===== src/rtl/lieat_general_skidbuf.sv =====
// rtl/lieat_general_skidbuf.sv - two-entry skid buffer with registered valid and ready paths
// Optional synchronous flush port enabled by LIEAT_SKIDBUF_FLUSH_EN.
module lieat_general_skidbuf #(
  parameter int DW   = 32,
  parameter bit MASK = 1'b0
) (
  input  logic          clk,
  input  logic          rstn,
  input  logic          i_valid,
  output logic          i_ready,
  input  logic [DW-1:0] i_data,
  output logic          o_valid,
  input  logic          o_ready,
  output logic [DW-1:0] o_data,
  output logic [1:0]    o_count
`ifdef LIEAT_SKIDBUF_FLUSH_EN
  ,
  input  logic          flush
`endif
);

  typedef enum logic [1:0] {
    EMPTY = 2'd0,
    ONE   = 2'd1,
    FULL  = 2'd2
  } state_t;

  state_t        state_q;
  state_t        state_d;
  logic [DW-1:0] m_q;
  logic [DW-1:0] s_q;
  logic          in_hs;
  logic          out_hs;
  logic          load_m_in;
  logic          load_m_skid;
  logic          load_s;

  assign in_hs  = i_valid & i_ready;
  assign out_hs = o_valid & o_ready;

  always_comb begin
    state_d     = state_q;
    load_m_in   = 1'b0;
    load_m_skid = 1'b0;
    load_s      = 1'b0;
    case (state_q)
      EMPTY: begin
        if (in_hs) begin
          load_m_in = 1'b1;
          state_d   = ONE;
        end
      end
      ONE: begin
        if (in_hs && out_hs) begin
          load_m_in = 1'b1;
        end else if (in_hs) begin
          load_s  = 1'b1;
          state_d = FULL;
        end else if (out_hs) begin
          state_d = EMPTY;
        end
      end
      FULL: begin
        if (out_hs) begin
          load_m_skid = 1'b1;
          state_d     = ONE;
        end
      end
      default: state_d = EMPTY;
    endcase
`ifdef LIEAT_SKIDBUF_FLUSH_EN
    // Flush wins over any same-cycle handshake; the presented beat is dropped.
    if (flush) begin
      state_d     = EMPTY;
      load_m_in   = 1'b0;
      load_m_skid = 1'b0;
      load_s      = 1'b0;
    end
`endif
  end

  // Ready and valid are registered from the next state so neither is combinational.
  always_ff @(posedge clk or negedge rstn) begin
    if (!rstn) begin
      state_q <= EMPTY;
      i_ready <= 1'b1;
      o_valid <= 1'b0;
    end else begin
      state_q <= state_d;
      i_ready <= (state_d != FULL);
      o_valid <= (state_d != EMPTY);
    end
  end

  always_ff @(posedge clk) begin
    if (load_m_in) begin
      m_q <= i_data;
    end else if (load_m_skid) begin
      m_q <= s_q;
    end
    if (load_s) begin
      s_q <= i_data;
    end
  end

  assign o_data = (MASK && !o_valid) ? '0 : m_q;

  always_comb begin
    case (state_q)
      ONE:     o_count = 2'd1;
      FULL:    o_count = 2'd2;
      default: o_count = 2'd0;
    endcase
  end

endmodule


===== config.mk =====
export PLATFORM = asap7
export DESIGN_NAME = lieat_general_skidbuf
export DESIGN_NICKNAME = d
export VERILOG_FILES = /design/src/rtl/lieat_general_skidbuf.sv
export SDC_FILE = /design/constraint.sdc
export NUM_CORES = 1
export LEC_CHECK = 0
export ABC_CLOCK_PERIOD_IN_PS = 385
export BUFFER_PORTS_ARGS = -buffer_cell BUFx2_ASAP7_75t_R
export CAP_MARGIN = 30
export CORE_MARGIN = 1
export CORE_UTILIZATION = 35
export CORNER = WC
export DETAILED_ROUTE_END_ITERATION = 16
export RECOVER_POWER = 25
export SYNTH_ARGS = -nofsm -noshare
export SYNTH_HDL_FRONTEND = slang
export SYNTH_SLANG_ARGS = --single-unit

===== constraint.sdc =====
# times in ps, capacitances in fF
create_clock -name clk -period 385 [get_ports clk]
set_clock_uncertainty 5 [all_clocks]
set_input_delay 38.5 -clock clk [delete_from_list [all_inputs] [get_ports clk]]
set_output_delay 38.5 -clock clk [all_outputs]
set_load 10 [all_outputs]

==> impl_metrics.csv, run 1 <==
group,metric,value,unit
routing,wl_m3,525,µm
synthesis,synth_top_area_share,0.392,
power_and_ir_drop,max-vdd-ir-drop,4530,µV
synthesis,synth_ff_type,"DFFHQNx1",
sta,max_freq,2680,MHz
synthesis,synth_top_cell_by_area,"DFFHQNx1",
synthesis,ys_seq_area_frac,0.424,
routing,via_per_inst,6.62,
place,gp_congestion,0.553,
sta,finalHoldViolCount,0,
critical_path,crit_path_end_kind,"output port",
routing,routedWlPerCell,1.89,µm
synthesis,ys_types,24,
routing,wl_m2,418,µm
grt,grt_usage,0.0745,
clock_network,cts.sinks,68,
critical_path,r2r-start,"state_q[0]",
routing,dr.max_layer_used,"M5",
clock_network,insertion_delay,93,ps
power_and_ir_drop,power_density,18200,mW/mm²
final_layout,areaGrowthSynthToFinish,32.3,%
synthesis,ys_warn_count,1,
sta,period_share,0.969,
routing,num_vias,3849,
final_layout,fillers,656,
die,die_x,13.7,µm
worst_hold_path,min_to,"o_data[13]",
grt,grt_first_pass_wirelength,1.73,mm
routing,ant_nets,0,
sta,setup_violations,0,
routing,dr_wl_m4,108,µm
synthesis,synth-seq-cells,68,
clock_network,cts_tree,"done",
place,placement.io_buffers,71,
die,start_util,0.362,
critical_path,r2r_setup_slack,12,ps
worst_hold_path,min_path_type,"in2reg",
synthesis,synthArstFlopShare,0.0588,
outcome,status,"finished clean",
routing,drc_errors,0,
critical_path,cp.arrival,330,ps
routing,first_pass_iters,3,
critical_path,reg2reg_depth,6,
routing,drtIter0Drc,52,
synthesis,synth_area_per_cell,0.147,µm²
clock_network,ctsLongestPathBuffers,2,
critical_path,crit_slowest_cell,"DFFASRHQNx1",
clock_network,root_buffer,"BUFx4",
place,placedCellCount,465,
grt,grt_max_degree,35,
sta,worst_pin_slew,121,ps
critical_path,cp_data_required_time,342,ps
critical_path,crit_fanout,4,
synthesis,syn-cell-area,47.6,µm²
critical_path,crit_chain,"BUFx3, INVx3, AND2x2, BUFx6f",
sta,slew_headroom,0.621,
synthesis,synth_common_cells,"64 x DFFHQNx1, 37 x AO21x1, 36 x INVx1",
clock_network,cts_made_buffers,9,
run,maxCapViolations,0,
critical_path,start_kind,"flip-flop",
critical_path,crit_type,"reg2out",
final_layout,stdcell_area,63.0,µm²
clock_network,clk_pin_slew,34,ps
place,post_dp_cell_area,53.5,µm²
final_layout,nets,528,
routing,finalWirelength,1.10,mm
final_layout,drive_gt1_frac,0.511,
sta,finalCriticalPeriod,373,ps
die,core,132,µm²
die,rows,42,
worst_hold_path,whs_path_depth,3,
sta,rsz0062_at_grt,"false",
place,post-dp-hpwl,702,µm
power_and_ir_drop,cellLeakagePower,683,nW
die,io_pins,72,
synthesis,synth_area_leaders,"DFFHQNx1 39%, AOI221x1 14%, AND5x1 7.8%",
clock_network,htreeDepth,3,
critical_path,critical_path.max_stage_delay,104,ps
sta,finalSetupTns,0,ps
synthesis,netlist_instances,324,
final_layout,diodes,0,
worst_hold_path,holdCritStartpoint,"i_data[13]",
die,die_height,13.7,µm
synthesis,synth.most_common_cell,"DFFHQNx1",
grt,grt_overflow_total,0,
sta,drv_slew,0,
grt,grt_pass1_vias,3702,
critical_path,r2r-end,"o_data[31]",
final_layout,instances_no_fill,581,
die,dieArea,187,µm²
==> metrics by stage <==
stage                     total power, W  hold slack [ps]  utilization  setup WS (ps)
after floorplan                 0.000927            -9.34            -           25.0
after global placement           0.00100             29.3        0.406           26.1
after detailed placement         0.00101             29.8        0.406           20.6
after CTS                        0.00114            0.464        0.458         -0.918
after global routing             0.00119            0.871        0.479          0.738
final                            0.00115             6.00        0.479           11.9
==> repair_timing <==
action	CTS	global route
setup endpoints to repair	3	19
hold buffers	65	28
hold endpoints to repair	67	28
resized for setup	13	7
setup buffers	2	6
==> placed cells by master, fill, tap and decap left out, types with 6 or more instances in the layout <==
master      n
AOI21x1    32
AO21x1     36
BUFx2     176
AO21x2     31
AND5x1     32
BUFx4       9
DFFHQNx1   64
BUFx6f      6
AOI221x1   32
BUFx3       8
INVx1      36
==> metal layers <==
metal,global-route usage,up-vias
M1,-,1533
M2,0.156,2057
M3,0.145,207
M4,0.0413,52
M5,0.0236,0
M6,0,0
M7,0,-
==> worst max-delay path, delay by kind of cell (launching register included) <==
| kind | cells | cell delay (ps) |
|---|---|---|
| simple gates | 1 | 35 |
| buf+inv | 3 | 97 |
| flops | 1 | 104 |
==> how the worst max path moves through the flow <==
stage / start / slack (ps) / depth (start not counted) / endpoint
finish: state_q[0] / 12 / 4 / o_count[0]
global route: state_q[0] / 0.7 / 6 / o_data[18]
detailed placement: state_q[0] / 21 / 5 / o_data[21]
CTS: state_q[0] / -0.9 / 3 / o_count[1]
floorplan: o_valid / 25 / 5 / o_data[10]
global placement: state_q[0] / 26 / 5 / o_data[17]
==> sequential cells by signal, summed over array words and instances, names as in the netlist <==
register / flops
o_valid: 1
i_ready: 1
o_data: 32
s_q: 32
state_q: 2
==> power breakdown <==
part / internal (W) / switching (W) / total [W]
Sequential: 0.000327 / 0.0000557 / 0.000383
Combinational: 0.000247 / 0.000400 / 0.000648
Clock: 0.0000629 / 0.0000555 / 0.000118
==> logic make-up (layout without fill, tap and decap cells) <==
| family | count (synthesis) | count (layout) | synth area share |
|---|---|---|---|
| other | 1 | 4 | 0.000919 |
| DFF | 68 | 68 | 0.424 |
| and+or+nand+nor | 43 | 43 | 0.104 |
| buffers and inverters | 77 | 247 | 0.115 |
| AOI/OAI and AO/OA | 135 | 135 | 0.356 |
==> area by class of cell <==
type	instances	area, µm²	share of cell area
multi-input combinational	178	21.9	0.348
inverter	40	1.85	0.0294
clock buffer	16	1.78	0.0282
tap	84	2.45	0.0389
sequential	68	20.2	0.320
tie	4	0.175	0.00278
timing repair buffer	191	14.7	0.233
No activity file was read; power rests on OpenSTA's default activity.
==> run 2, diff against run 1 <==
--- a/config.mk
+++ b/config.mk
@@ -11,8 +11,10 @@
 export CORE_MARGIN = 1
 export CORE_UTILIZATION = 35
 export CORNER = WC
+export CTS_CLUSTER_SIZE = 8
 export DETAILED_ROUTE_END_ITERATION = 16
 export RECOVER_POWER = 25
+export REMOVE_ABC_BUFFERS = 1
 export SYNTH_ARGS = -nofsm -noshare
 export SYNTH_HDL_FRONTEND = slang
 export SYNTH_SLANG_ARGS = --single-unit
==> run 2 against run 1 <==
Compared with the run above:
- sequential share of layout area up 1.4 points
- first-iteration DRC count grew 1.9%
- utilization decreased by 2.0 points
- sequential power hardly changed
- worst hold slack worse by 3.1 ps
- final cell count fell by 6.5%
- power is 0.33% lower
- flip-flop and latch count unchanged
- combinational power about the same
- global-route usage decreased by 0.096 points
- worst setup slack lost 3.6 ps
- critical path type is now reg2reg
- critical endpoint is now o_data[27]
- highest routed layer unchanged
==> impl_metrics.csv, run 2 (synthesis gave the netlist of run 1 again) <==
group,metric,value,unit
outcome,status,"finished clean",
grt,grt_overflow_total,0,
clock_network,htreeDepth,3,
die,rows,42,
clock_network,clk_pin_slew,34,ps
routing,via_per_inst,6.92,
final_layout,nets,491,
critical_path,crit_type,"reg2reg",
die,die_height,13.7,µm
critical_path,cp_data_required_time,451,ps
run,maxCapViolations,0,
clock_network,root_buffer,"BUFx4",
final_layout,mostFrequentLayoutCell,"BUFx2",
clock_network,insertion_delay,90,ps
die,core,132,µm²
sta,hold_ws,2.94,ps
die,dieArea,187,µm²
critical_path,start_kind,"flip-flop",
critical_path,crit_fanout,25,
routing,finalWirelength,1.08,mm
clock_network,ctsLongestPathBuffers,2,
grt,grt_usage,0.0735,
sta,rsz0062_at_grt,"false",
sta,setup_violations,0,
die,start_util,0.362,
final_layout,diodes,0,
place,gp_congestion,0.523,
die,io_pins,72,
sta,period_share,0.978,
power_and_ir_drop,power_density,19000,mW/mm²
critical_path,cp.arrival,443,ps
final_layout,final_util,0.458,
final_layout,drive_gt1_frac,0.471,
sta,slew_headroom,0.646,
sta,drv_slew,0,
power_and_ir_drop,power,0.00115,W
die,die_x,13.7,µm
place,post-dp-hpwl,725,µm
final_layout,areaGrowthSynthToFinish,26.8,%
routing,ant_nets,0,
routing,first_pass_iters,2,
grt,grt_pass1_vias,3631,
place,placement.io_buffers,71,
sta,max_freq,2650,MHz
grt,grt_first_pass_wirelength,1.73,mm
sta,finalCriticalPeriod,377,ps
clock_network,cts_tree,"done",
worst_hold_path,min_path_type,"in2reg",
routing,drc_errors,0,
routing,routedWlPerCell,1.99,µm
final_layout,fillers,699,
critical_path,critical_path.max_stage_delay,104,ps
grt,grt_max_degree,35,
sta,finalHoldViolCount,0,
critical_path,crit_chain,"BUFx2, OR4x2, BUFx6f, AOI221x1, AO21x2",
critical_path,crit_slowest_cell,"DFFASRHQNx1",
final_layout,ff_latch_area,20.2,µm²
clock_network,cts_made_buffers,9,
power_and_ir_drop,max-vdd-ir-drop,4170,µV
power_and_ir_drop,cellLeakagePower,653,nW
clock_network,cts.sinks,68,
final_layout,multi_input_area,22.0,µm²
sta,worst_pin_slew,113,ps
routing,drtIter0Drc,53,
final_layout,final_cell_mix,"140 x BUFx2, 64 x DFFHQNx1, 36 x INVx1, 36 x AO21x1",
routing,num_vias,3759,
sta,finalSetupTns,0,ps
critical_path,crit_path_end_kind,"flip-flop",
[run 2: cell count changes in the layout (fill, tap and decap cells not counted), moves of 2 or more]
cell    before  now
BUFx2      176  140
BUFx3        8    6
BUFx4f       4    1
BUFx6f       6    8
[run 2: repair_timing]
item	4_1_cts	5_1_grt
setup endpoints to repair	2	40
gates resized for setup	8	8
cloned	0	0
hold buffers	41	14
hold endpoints to repair	67	16
setup buffers	2	6
[run 2: cell type report]
cell class / instances / share of cell area
Tap cell: 84 / 0.0406
Timing Repair Buffer: 154 / 0.201
Clock buffer: 14 / 0.0256
Sequential cell: 68 / 0.334
Tie cell: 4 / 0.00290
Clock inverter: 1 / 0.00121
Inverter: 40 / 0.0304
Multi-Input combinational cell: 178 / 0.364
[run 2: through the flow]
step / instances / cell area [µm²] / setup WS [ps]
3_5_place_dp: 465 / 53.7 / 7.12
2_1_floorplan: 290 / 44.1 / -255
5_1_grt: 543 / 60.4 / 2.64
6_report: 543 / 60.4 / 8.33
3_3_place_gp: 465 / 53.7 / 12.4
4_1_cts: 523 / 58.6 / 0.146
[run 2: power by group]
part           switching [W]  leakage (nW)  internal [W]
combinational       0.000401           422      0.000249
sequential         0.0000572           204      0.000327
clock              0.0000543          27.2     0.0000565
total               0.000512           653      0.000633
[run 2: worst max-delay path, delay by kind of cell, from the launching register on]
kind	cells	cell delay [ps]
DFF	1	104
buffers and inverters	2	100
and+or+nand+nor	1	73
AOI/OAI and AO/OA	2	68
[run 2: worst paths after layout]
path	end	slack (ps)	cells past startpoint	startpoint
max	o_data[27]	8	5	state_q[1]
min	s_q[23]	3	3	i_data[23]
max reg2reg	o_data[27]	8	5	state_q[1]
min reg2reg	s_q[18]	95	2	s_q[18]
max in group asynchronous	i_ready	316	5	rstn
min in group asynchronous	i_ready	19	5	rstn
[run 2: per-layer routing]
metal / global-route usage / vias up / part of all wire / wire [µm]
M1: - / 1458 / - / -
M2: 0.166 / 2041 / 0.39 / 421
M3: 0.144 / 217 / 0.48 / 523
M4: 0.0322 / 43 / 0.093 / 100
M5: 0.0182 / 0 / 0.031 / 33
M6: 0 / 0 / 0 / 0
M7: 0 / - / 0 / 0
==> run 3, diff against run 2 <==
--- a/config.mk
+++ b/config.mk
@@ -5,7 +5,7 @@
 export SDC_FILE = /design/constraint.sdc
 export NUM_CORES = 1
 export LEC_CHECK = 0
-export ABC_CLOCK_PERIOD_IN_PS = 385
+export ABC_CLOCK_PERIOD_IN_PS = 410
 export BUFFER_PORTS_ARGS = -buffer_cell BUFx2_ASAP7_75t_R
 export CAP_MARGIN = 30
 export CORE_MARGIN = 1
==> constraint.sdc (replaced) <==
# times in ps, capacitances in fF
create_clock -name clk -period 410 [get_ports clk]
set_clock_uncertainty 5 [all_clocks]
set_input_delay 41 -clock clk [delete_from_list [all_inputs] [get_ports clk]]
set_output_delay 41 -clock clk [all_outputs]
set_load 10 [all_outputs]
==> run 3 against run 2 <==
Compared with the run above:
- flip-flop and latch count unchanged
- critical path type is now reg2out
- largest power group unchanged
- first-iteration DRC count grew 66%
- register-to-register slack better by 9 ps
- design area decreased by 3.1%
==> impl_metrics.csv, run 3 (synthesis gave the netlist of run 1 again) <==
group,metric,value,unit
routing,drc_errors,0,
final_layout,nets,472,
sta,period_share,0.970,
power_and_ir_drop,p_int,0.000580,W
die,core,132,µm²
final_layout,mostFrequentLayoutCell,"BUFx2",
die,die_x,13.7,µm
place,gp_congestion,0.528,
routing,routedWlPerCell,2.03,µm
sta,setup_violations,0,
place,post_dp_cell_area,53.4,µm²
grt,grt_first_pass_wirelength,1.68,mm
power_and_ir_drop,p_clk_frac,0.103,
outcome,status,"finished clean",
clock_network,insertion_delay,90,ps
power_and_ir_drop,power_density,18000,mW/mm²
clock_network,clk_pin_slew,32,ps
critical_path,cp.arrival,352,ps
final_layout,drive_gt1_frac,0.449,
die,io_pins,72,
sta,rsz0062_at_grt,"false",
clock_network,cts_made_buffers,9,
clock_network,root_buffer,"BUFx4",
clock_network,ctsLongestPathBuffers,2,
critical_path,crit_fanout,14,
sta,finalCriticalPeriod,398,ps
final_layout,areaGrowthSynthToFinish,22.8,%
final_layout,diodes,0,
grt,grt_overflow_total,0,
critical_path,r2r_setup_slack,18,ps
sta,drv_slew,0,
die,start_util,0.362,
power_and_ir_drop,power_switching,0.000474,W
critical_path,cp_data_required_time,364,ps
die,dieArea,187,µm²
routing,first_pass_iters,4,
routing,via_per_inst,6.96,
grt,grt_usage,0.0716,
power_and_ir_drop,power,0.00105,W
routing,ant_nets,0,
critical_path,crit_path_end_kind,"output port",
routing,drtIter0Drc,88,
grt,grt_max_degree,38,
power_and_ir_drop,cellLeakagePower,617,nW
routing,num_vias,3655,
die,die_height,13.7,µm
clock_network,cts.sinks,68,
sta,finalSetupTns,0,ps
place,placement.io_buffers,71,
final_layout,final_cell_mix,"128 x BUFx2, 64 x DFFHQNx1, 36 x INVx1, 36 x AO21x1",
place,post-dp-hpwl,720,µm
grt,grt_pass1_vias,3522,
power_and_ir_drop,max-vdd-ir-drop,4010,µV
power_and_ir_drop,sw_frac_of_total,0.450,
sta,max_freq,2520,MHz
sta,worst_pin_slew,159,ps
sta,slew_headroom,0.504,
power_and_ir_drop,p_comb_frac,0.555,
clock_network,cts_tree,"done",
sta,finalHoldViolCount,0,
die,rows,42,
final_layout,stdcell_area,58.5,µm²
critical_path,start_kind,"flip-flop",
run,maxCapViolations,0,
clock_network,htreeDepth,3,
routing,finalWirelength,1.07,mm
critical_path,crit_type,"reg2out",
power_and_ir_drop,seq_power_share,0.341,
worst_hold_path,min_path_type,"in2reg",
run 3: changes by cell type in the layout (fill, tap and decap cells not counted):
| cell | before | now |
|---|---|---|
| AND2x2 | 3 | 4 |
| AND2x4 | 2 | 1 |
| INVx3 | 3 | 2 |
| BUFx2 | 140 | 128 |
| BUFx4f | 1 | 2 |
| BUFx6f | 8 | 2 |
| BUFx3 | 6 | 7 |
| BUFx10 | 3 | 2 |
run 3: cell type report:
class,count,area (µm²)
Fill cell,687,73.2
Tap cell,84,2.45
Tie cell,4,0.175
Sequential cell,68,20.2
Inverter,40,1.84
Clock buffer,16,1.74
Timing Repair Buffer,135,10.2
Multi-Input combinational cell,178,21.9
run 3: timing repair:
action,CTS,global route
pin swaps,0,0
resized for setup,3,1
hold endpoints to repair,67,6
endpoints found under the setup margin,2,1
setup buffers,3,0
hold buffers,36,6
run 3: power by group through the flow:
| stage | clock, W | sequential [W] | combinational, W |
|---|---|---|---|
| floorplan | 0 | 0.000368 | 0.000451 |
| global placement | 0 | 0.000369 | 0.000573 |
| detailed placement | 0 | 0.000370 | 0.000575 |
| CTS | 0.000110 | 0.000361 | 0.000589 |
| global route | 0.000114 | 0.000366 | 0.000612 |
| finish | 0.000109 | 0.000360 | 0.000586 |
run 3: critical path, stage by stage (launching register included):
cell,delay (ps)
DFFASRHQNx1,111
INVx2,27
BUFx2,62
BUFx4f,57
run 3: worst paths after layout:
check	startpoint	to	depth (start not counted)
min reg2reg	s_q[27]	s_q[27]	2
min	i_data[20]	s_q[20]	3
max reg2reg	state_q[1]	o_data[22]	5
min in group asynchronous	rstn	i_ready	5
max in group asynchronous	rstn	i_ready	5
max	o_valid	o_valid	3
run 3: per-stage QoR:
| stage | hold WS [ps] | setup WS [ps] | cells | util |
|---|---|---|---|---|
| after global placement | 30.5 | 34.3 | 464 | 0.406 |
| after detailed placement | 31.0 | 29.6 | 464 | 0.406 |
| final | 3.77 | 12.5 | 525 | 0.444 |
| after floorplan | -6.84 | -230 | 290 | - |
| after global routing | 0.373 | 0.803 | 525 | 0.444 |
| after CTS | 2.28 | 6.46 | 519 | 0.441 |
run 3: routing by layer:
metal | vias to the layer above | GRT usage | wire, µm
M3 | 187 | 0.143 | 519
M6 | 0 | 0 | 0
M1 | 1421 | - | -
M5 | 0 | 0.0223 | 39
M7 | - | 0 | 0
M2 | 1998 | 0.156 | 418
M4 | 49 | 0.0283 | 91
